===== config.mk =====
export PLATFORM = asap7
export DESIGN_NAME = rr_arbiter4_flat
export DESIGN_NICKNAME = d
export VERILOG_FILES = /design/src/rtl/rr_arbiter4_if.sv /design/src/rtl/rr_arbiter4.sv /design/src/flat_wrapper.sv
export SDC_FILE = /design/constraint.sdc
export NUM_CORES = 1
export LEC_CHECK = 0
export ABC_AREA = 1
export BUFFER_PORTS_ARGS = -buffer_cell BUFx2_ASAP7_75t_R
export CAP_MARGIN = 20
export CORE_MARGIN = 1.2
export CORE_UTILIZATION = 40
export CORNER = TC
export CTS_CLUSTER_SIZE = 20
export DETAILED_ROUTE_END_ITERATION = 10
export PLACE_DENSITY = 0.59
export RECOVER_POWER = 25
export SKIP_LAST_GASP = 1
export SLEW_MARGIN = 20
export SYNTH_ARGS = -nofsm -noshare
export SYNTH_HDL_FRONTEND = slang
export SYNTH_SLANG_ARGS = --single-unit

===== constraint.sdc =====
# times in ps, capacitances in fF
create_clock -name clk -period 360 [get_ports clk]
set_clock_uncertainty 15 [all_clocks]
set_input_delay 54 -clock clk [delete_from_list [all_inputs] [get_ports clk]]
set_output_delay 54 -clock clk [all_outputs]
set_load 1 [all_outputs]

===== src/rtl/rr_arbiter4_if.sv =====
// Request/grant bundle between requesters and the round-robin arbiter.
// The master side raises req; the arbiter (slave) returns a one-hot grant.
interface rr_arbiter4_if;
    logic [3:0] req;
    logic [3:0] grant;
    logic       grantValid;

    modport master (
        output req,
        input  grant,
        input  grantValid
    );

    modport slave (
        input  req,
        output grant,
        output grantValid
    );
endinterface


===== src/rtl/rr_arbiter4.sv =====
// Four-way round-robin arbiter with grant locking and optional hold limit.
// Grant and grantValid come straight from flops; grant is 0000 or one-hot.
module rr_arbiter4 #(
    parameter int unsigned MAX_HOLD = 0
) (
    input  logic         clk,
    input  logic         rstN,
    rr_arbiter4_if.slave bus
);
    localparam int HW = (MAX_HOLD < 1) ? 1 : $clog2(MAX_HOLD + 1);

    typedef enum logic {
        IDLE,
        GRANTED
    } state_t;

    state_t        state;
    logic [1:0]    ptr;
    logic [HW-1:0] holdCnt;

    logic [3:0] cand;
    logic [1:0] widx;
    logic       found;
    logic       held;
    logic       expired;

    // The current holder is masked out so a timeout hands off to someone else;
    // on release its req is already low, so the mask changes nothing.
    always_comb begin
        cand  = bus.req & ~bus.grant;
        found = 1'b0;
        widx  = ptr;
        for (int i = 0; i < 4; i++) begin
            if (!found && cand[ptr + 2'(i)]) begin
                found = 1'b1;
                widx  = ptr + 2'(i);
            end
        end
    end

    assign held    = |(bus.req & bus.grant);
    assign expired = (MAX_HOLD != 0) && (32'(holdCnt) == MAX_HOLD - 1);

    always_ff @(posedge clk or negedge rstN) begin
        if (!rstN) begin
            state          <= IDLE;
            ptr            <= '0;
            holdCnt        <= '0;
            bus.grant      <= '0;
            bus.grantValid <= 1'b0;
        end else begin
            unique case (state)
                IDLE: begin
                    if (found) begin
                        state          <= GRANTED;
                        bus.grant      <= 4'(4'b0001 << widx);
                        bus.grantValid <= 1'b1;
                        ptr            <= widx + 2'd1;
                        holdCnt        <= '0;
                    end
                end
                GRANTED: begin
                    if (held && !expired) begin
                        if (holdCnt != '1)
                            holdCnt <= holdCnt + HW'(1);
                    end else if (found) begin
                        bus.grant      <= 4'(4'b0001 << widx);
                        bus.grantValid <= 1'b1;
                        ptr            <= widx + 2'd1;
                        holdCnt        <= '0;
                    end else if (held) begin
                        holdCnt <= '0;
                    end else begin
                        state          <= IDLE;
                        bus.grant      <= '0;
                        bus.grantValid <= 1'b0;
                    end
                end
            endcase
        end
    end
endmodule


===== src/flat_wrapper.sv =====
// flat-port wrapper written by rule: the top's interface ports become plain ports
module rr_arbiter4_flat 
#(
    parameter int unsigned MAX_HOLD = 0
)
  (clk, rstN, bus_req, bus_grant, bus_grantValid);
  rr_arbiter4_if bus_i ();
  input  logic clk;
  input  logic rstN;
  input wire logic [$bits(bus_i.req)-1:0] bus_req;
  output wire logic [$bits(bus_i.grant)-1:0] bus_grant;
  output wire logic [$bits(bus_i.grantValid)-1:0] bus_grantValid;
  assign bus_i.req = bus_req;
  assign bus_grant = bus_i.grant;
  assign bus_grantValid = bus_i.grantValid;
  rr_arbiter4 #(.MAX_HOLD(MAX_HOLD)) u_core (.clk(clk), .rstN(rstN), .bus(bus_i));
endmodule

### Word level (Yosys, flattened, before mapping)

Cells that the tools add are included.

* word-level logic and storage cells: 55
* register bits: 8
* bits of input ports: 6
* output and inout port bits: 5

* reduce and logical (&&, ||, !) cells: 8
* shift-type cells: 1
* add/sub/neg operators: 4
* multiplexer cells: 28
* bitwise gates (word level): 4
* eq/ne operators: 2
* magnitude comparators: 4

Operators by type and width (count)
* 2-bit by 3-bit less-than comparator with 1-bit output, second input constant: 4
* 1-bit two-way mux: 12
* 4-bit two-way mux: 3
* 2-bit two-way mux: 5
* 4-bit bitwise AND: 2
* 1-bit binary-select mux with 2-bit select: 4
* 4-bit one-hot mux with 2 select lines: 1
* 2-bit by 1-bit adder with 2-bit output, second input constant: 2
* 2-bit adder, second input constant: 2
* 4-bit inverter: 1
* 1-bit one-hot mux with 2 select lines: 2
* 2-bit one-hot mux with 2 select lines: 1
* 4-bit OR reduction: 1
* 1-bit by 2-bit left shift with 4-bit output, first input constant: 1
* 1-bit logical AND: 3
* 1-bit zero test: 3
* 2-bit by 1-bit != test with 1-bit output, second input constant: 1
* 2-bit != test, second input constant: 1
* 2-bit AND reduction: 1
* 1-bit inverter: 1

### Depth between registers and ports, before layout

Gate-level depths: netlist (run 1).

* depth in word-level cells: 18
* gate-level depth with buffers: 13
* mapped depth without buffers: 11

### Worst setup path before layout (run 1)

Ideal clock, no wire load.

* path type: reg-to-reg
* start: register u_core.ptr[0]
* end: register u_core.ptr[1]
* arrival time: 286.4 ps
* path buffers: 1
* period minus slack after synthesis: 321.9 ps
* stages on the path, launching flop included: 13
* library setup time: 20.6 ps
* path slack: 38.1 ps
* required time: 324.4 ps
* path through: DFFASRHQNx1 -> BUFx6f -> INVx2 -> AOI21x1 -> OAI21x1 -> NAND2x2 -> NAND2x2 -> NOR3x2 -> NAND2x1 -> OAI21x1 -> INVx3 -> NAND2x2 -> NAND2x2

* word-level cells in the longest chain between the ends: 16
* elaborated cells between the ends (all ways): 28
* classes of those cells: add/sub (4); mux (18); reduce/logical (6)

RTL lines
* start, declared: RTL line rr_arbiter4.sv:18 `logic [1:0] ptr;`
* start signal, assigned: RTL line rr_arbiter4.sv:58 `ptr <= widx + 2'd1;`
* start signal, assigned: RTL line rr_arbiter4.sv:69 `ptr <= widx + 2'd1;`
* parallel branches: the longest is 13 deep, another holds 2-bit by 1-bit adder with 2-bit output
* 2-bit two-way mux (*): RTL line rr_arbiter4.sv:54, rr_arbiter4.sv:66
* 2-bit two-way mux: RTL line rr_arbiter4.sv:63 `if (held && !expired) begin`
* 2-bit one-hot mux with 2 select lines (*): RTL line rr_arbiter4.sv:52 `unique case (state)`

Every way passes the cells marked *. The select of a mux whose other input is x is not followed.
A chain may end at the register's enable or synchronous reset.

### Worst setup path after layout (run 1)

Same ends and word-level chain as after synthesis.

==> flow_metrics.env, run 1 <==
export IMPL_yosysTopAreaCell="DFFASRHQNx1"
export IMPL_place_gp_congestion=0.478
export IMPL_wl_m3_um=123
export IMPL_wl_per_cell_um=1.40
export IMPL_synth_avg_cell_area_um2=0.127
export IMPL_start_util_pct=43.5
export IMPL_synth_seq_cells=8
export IMPL_vias=949
export IMPL_die_area_um2=67.2
export IMPL_m2_length_um=90
export IMPL_layout_min_cycle_time_ps=347
export IMPL_worstMarginPinSlew_ps=56.1
export IMPL_drt_pre_antenna_iters=2
export IMPL_crit_fanout=12
export IMPL_cts_path_max_buffers=2
export IMPL_yosysWarnings=1
export IMPL_synth_common_cells="17 x INVx1, 17 x OAI21x1, 15 x AOI21x1"
export IMPL_overflow=0
export IMPL_grt_usage_pct=4.87
export IMPL_hold_viol=0
export IMPL_numCtsBuffers=3
export IMPL_grt_max_degree=13
export IMPL_drv_cap=0
export IMPL_synth_area_leaders="DFFASRHQNx1 23%, OAI21x1 15%, AOI21x1 13%"
export IMPL_drtIter0Drc=33
export IMPL_m4WireLength_um=16
export IMPL_cts_tree="built"
export IMPL_core_area_um2=30.9
export IMPL_maxSlewViolCount=0
export IMPL_grt_pass1_vias=915
export IMPL_path_clk_slew_ps=15
export IMPL_filler_cell_count=178
export IMPL_clock_sinks=8
export IMPL_async_flop_share_pct=100
export IMPL_nNetsFinal=139
export IMPL_diodes=0
export IMPL_row_count=20
export IMPL_drcViolationCount=0
export IMPL_min_path_type="in -> async"
export IMPL_cp_data_arrival_time_ps=350
export IMPL_status="finished clean"
export IMPL_critPathLaunchType="flip-flop"
export IMPL_grt_setup_unrepaired="false"
export IMPL_ant_nets=0
export IMPL_worst_setup_path_end_kind="flip-flop"
export IMPL_netlist_area_leader_share_pct=22.6
export IMPL_io_pins=11
export IMPL_netlist_instances=106
export IMPL_synthFlopType="DFFASRHQNx1"
export IMPL_cts_root_buf="BUFx2"
export IMPL_path_class="reg -> reg"
export IMPL_dieWidth_um=8.20
export IMPL_setup_violations=0
export IMPL_dp_hpwl_um=212
export IMPL_fp_dieH_um=8.20
export IMPL_grt_pass1_wl_um=425
export IMPL_syn2layout_area_growth_pct=19.4
export IMPL_drive_gt1_share_pct=29.8
export IMPL_vias_per_cell=5.55
export IMPL_clock_fmax_mhz=2880
export IMPL_fin_crit_sh_pct=96.3
export IMPL_ctsResizeCount=0
export IMPL_setup_tns_ps=0
export IMPL_drt_total_wl_um=239
export IMPL_synth_distinct_cells=24
export IMPL_syn_area_um2=13.4
export IMPL_maxSlewHeadroom_pct=82.5
export IMPL_required_ps=364
export IMPL_htree_levels=1
export IMPL_clk_latency_ps=37
export IMPL_numPortBuffers=10
export IMPL_yosysSeqAreaShare_pct=22.6
==> routing by layer <==
layer | GRT usage, % | vias to the layer above | part of all wire (%)
M7 | 0 | - | 0
M6 | 0 | 0 | 0
M5 | 1.96 | 0 | 3.3
M4 | 1.04 | 10 | 6.7
M3 | 9.62 | 41 | 51
M2 | 11.1 | 516 | 38
M1 | - | 382 | -
==> layout by cell type, fill, tap and decap left out <==
master	count
INVx1	17
OAI21x1	17
AOI21x1	15
BUFx2	14
NAND2x1	9
DFFASRHQNx1	8
TIEHIx1	8
NAND2x2	7
NOR2x1	6
BUFx3	6
NOR3x1	4
AO21x1	3
INVx2	3
AOI22x1	2
OA21x2	2
XOR2x2	1
XNOR2x1	1
NAND3x2	1
NOR3x2	1
OR3x1	1
NAND3x1	1
INVx3	1
AND2x2	1
AO21x2	1
BUFx6f	1
==> what timing repair did <==
item | CTS | global route
setup buffers | 0 | 5
hold buffers | 1 | 0
setup endpoints to repair | 0 | 3
hold endpoints to repair | 8 | 0
==> cells by family (layout without fill, tap and decap cells) <==
| family | count (synthesis) | in the layout | share of synthesized area [%] |
|---|---|---|---|
| AOI/OAI and AO/OA | 40 | 40 | 34.2 |
| and+or+nand+nor | 31 | 31 | 29.0 |
| buffers and inverters | 24 | 42 | 11.5 |
| DFF | 8 | 8 | 22.6 |
| xor gates and xnor gates | 2 | 2 | 2.49 |
| other | 1 | 8 | 0.325 |
==> state kept, by name, summed over array words and instances (netlist names) <==
| signal | count |
|---|---|
| u_core.state | 1 |
| u_core.ptr | 2 |
| u_core.bus.grantValid | 1 |
| u_core.bus.grant | 4 |
==> through the flow <==
| step | area [um2] | cells | hold slack [ps] | setup slack, ps | utilization (%) |
|---|---|---|---|---|---|
| floorplan | 13.7 | 113 | 17.8 | 38.1 | - |
| finish | 16.1 | 171 | 12.9 | 13.2 | 51.9 |
| CTS | 15.6 | 166 | 12.8 | 7.24 | 50.5 |
| global placement | 15.3 | 162 | 39.3 | 11.7 | 49.6 |
| detailed placement | 15.3 | 162 | 39.4 | 8.42 | 49.6 |
| global route | 16.1 | 171 | 13.1 | 0.924 | 51.9 |
==> critical path, stage by stage, from the launching register on <==
cell and delay, ps:
DFFASRHQNx1 68, BUFx6f 32, XNOR2x1 34, OAI21x1 19
NAND2x2 22, NAND2x2 23, NOR3x2 19, NAND2x1 18
OAI21x1 26, INVx3 18, NAND2x2 15, NAND2x2 14
==> area by class of cell <==
type | count | area [um2] | share of cell area (%)
repair buffers | 18 | 1.47 | 9.17
well taps | 40 | 1.17 | 7.27
multi-input cells | 73 | 8.82 | 54.9
tie cells | 8 | 0.350 | 2.18
flip-flops and latches | 8 | 3.03 | 18.9
inverters | 21 | 0.991 | 6.18
clock buffers | 3 | 0.219 | 1.36
==> path summary, 6_finish.rpt <==
| path | startpoint | to | slack, ps | cells past startpoint |
|---|---|---|---|---|
| max reg2reg | u_core.ptr[0] | u_core.ptr[1] | 13 | 11 |
| min | rstN | u_core.bus.grant[3] | 13 | 2 |
| min in group clk | u_core.bus.grantValid | u_core.bus.grantValid | 54 | 2 |
| max | u_core.ptr[0] | u_core.ptr[1] | 13 | 11 |
| max in group asynchronous | rstN | u_core.bus.grantValid | 303 | 2 |
| min reg2reg | u_core.bus.grantValid | u_core.bus.grantValid | 54 | 2 |
Power of run 1 is not shown: default switching activity piles up to over one toggle a cycle in this logic, so the estimate is an artifact.
==> run 2, diff against run 1 <==
--- a/config.mk
+++ b/config.mk
@@ -13,6 +13,7 @@
 export CORNER = TC
 export CTS_CLUSTER_SIZE = 20
 export DETAILED_ROUTE_END_ITERATION = 10
+export GPL_TIMING_DRIVEN = 0
 export PLACE_DENSITY = 0.59
 export RECOVER_POWER = 25
 export SKIP_LAST_GASP = 1
@@ -20,3 +21,4 @@
 export SYNTH_ARGS = -nofsm -noshare
 export SYNTH_HDL_FRONTEND = slang
 export SYNTH_SLANG_ARGS = --single-unit
+export TNS_END_PERCENT = 50
==> flow_metrics.env, run 2 (synthesized netlist as in run 1, its figures left out) <==
export IMPL_status="finished clean"
export IMPL_clk_latency_ps=37
export IMPL_postCtsSetupRepairBufs=0
export IMPL_rr_startpoint="u_core.ptr[0]"
export IMPL_cts_hold_buf=1
export IMPL_grt_pass1_vias=916
export IMPL_numCtsBuffers=3
export IMPL_regMostFlops="u_core.bus.grant"
export IMPL_drcViolationCount=0
export IMPL_drtIter0Drc=32
export IMPL_grt_pass1_wl_um=394
export IMPL_wl_per_cell_um=1.35
export IMPL_clock_fmax_mhz=2930
export IMPL_diodes=0
export IMPL_worstReg2RegEnd="u_core.ptr[1]"
export IMPL_required_ps=367
export IMPL_critPathLaunchType="flip-flop"
export IMPL_core_area_um2=30.9
export IMPL_reg_top3="u_core.bus.grant: 4 flops, u_core.ptr: 2 flops"
export IMPL_rr_worst_depth=12
export IMPL_start_util_pct=43.5
export IMPL_fp_dieH_um=8.20
export IMPL_ant_nets=0
export IMPL_min_path_type="in -> async"
export IMPL_grt_max_degree=11
export IMPL_cts_tree="built"
export IMPL_dieWidth_um=8.20
export IMPL_numPortBuffers=10
export IMPL_overflow=0
export IMPL_m2_length_um=85
export IMPL_final_cell_mix="17 x INVx1, 17 x OAI21x1, 15 x AOI21x1"
export IMPL_path_clk_slew_ps=15
export IMPL_cp_data_arrival_time_ps=348
export IMPL_drt_pre_antenna_iters=2
export IMPL_vias_per_cell=5.34
export IMPL_crit_fanout=10
export IMPL_vias=892
export IMPL_htree_levels=1
export IMPL_drv_cap=0
export IMPL_setup_violations=0
export IMPL_hold_viol=0
export IMPL_cts_root_buf="BUFx2"
export IMPL_drt_total_wl_um=226
export IMPL_largest_register_ffs=4
export IMPL_syn2layout_area_growth_pct=18.5
export IMPL_ctsResizeCount=0
export IMPL_row_count=20
export IMPL_nNetsFinal=135
export IMPL_hold_slack_ps=12.8
export IMPL_grt_setup_unrepaired="false"
export IMPL_m4WireLength_um=13
export IMPL_die_area_um2=67.2
export IMPL_top_layer="M5"
export IMPL_layout_min_cycle_time_ps=342
export IMPL_path_class="reg -> reg"
export IMPL_io_pins=11
export IMPL_dp_hpwl_um=200
export IMPL_maxSlewHeadroom_pct=81.5
export IMPL_worst_setup_path_end_kind="flip-flop"
export IMPL_place_gp_congestion=0.482
export IMPL_clock_sinks=8
export IMPL_drive_gt1_share_pct=27.6
export IMPL_wl_m3_um=118
export IMPL_setup_tns_ps=0
export IMPL_r2r_setup_slack_ps=18
export IMPL_fin_crit_sh_pct=95.0
export IMPL_cts_path_max_buffers=2
export IMPL_maxSlewViolCount=0
export IMPL_worstMarginPinSlew_ps=59.1
export IMPL_grt_usage_pct=4.56
## run 2: changes by cell type in the layout (fill, tap and decap cells not counted), sizes merged
cell / before / now
BUF: 21 / 17
## run 2: cell type report
| class | instances | area [um2] |
|---|---|---|
| well taps | 40 | 1.17 |
| plain buffers | 3 | 0.554 |
| tie cells | 8 | 0.350 |
| clock buffers | 3 | 0.219 |
| fillers | 191 | 15.0 |
| multi-input cells | 73 | 8.82 |
| flip-flops and latches | 8 | 3.03 |
| inverters | 21 | 0.991 |
| repair buffers | 11 | 0.802 |
## run 2: worst max-delay path by stage
stage	from	end	slack (ps)	cells after the start
final	u_core.ptr[0]	u_core.ptr[1]	18	12
after CTS	u_core.ptr[0]	u_core.ptr[1]	17	12
after floorplan	u_core.ptr[0]	u_core.ptr[1]	38	12
after detailed placement	u_core.ptr[0]	u_core.ptr[1]	17	12
after global placement	u_core.ptr[0]	u_core.ptr[1]	18	12
after global routing	u_core.ptr[0]	u_core.ptr[1]	3	12
## run 2: layer usage
metal,vias up,global-route usage [%]
M1,373,-
M2,478,9.83
M3,30,9.25
M4,11,1.16
M5,0,2.02
M6,0,0
M7,-,0
## run 2: critical path, stage by stage, from the launching register on
cell and delay [ps]:
DFFASRHQNx1 60, BUFx6f 25, BUFx12f 21, AOI21x1 25, INVx1 16, AOI21x1 14
NOR2x1 23, OR3x1 34, AOI21x1 15, OAI21x1 25, INVx3 18, NAND2x2 15
NAND2x2 14
## run 2: stage by stage
stage               instance area [um2]  worst slack [ps]  instances  utilization (%)
floorplan                          13.7              38.1        113                -
detailed placement                 15.6              16.9        163             50.6
CTS                                15.9              17.1        167             51.6
global placement                   15.6              18.4        163             50.6
global route                       15.9              3.15        167             51.6
finish                             15.9              18.1        167             51.6
Power of run 2 is left out for the same reason.
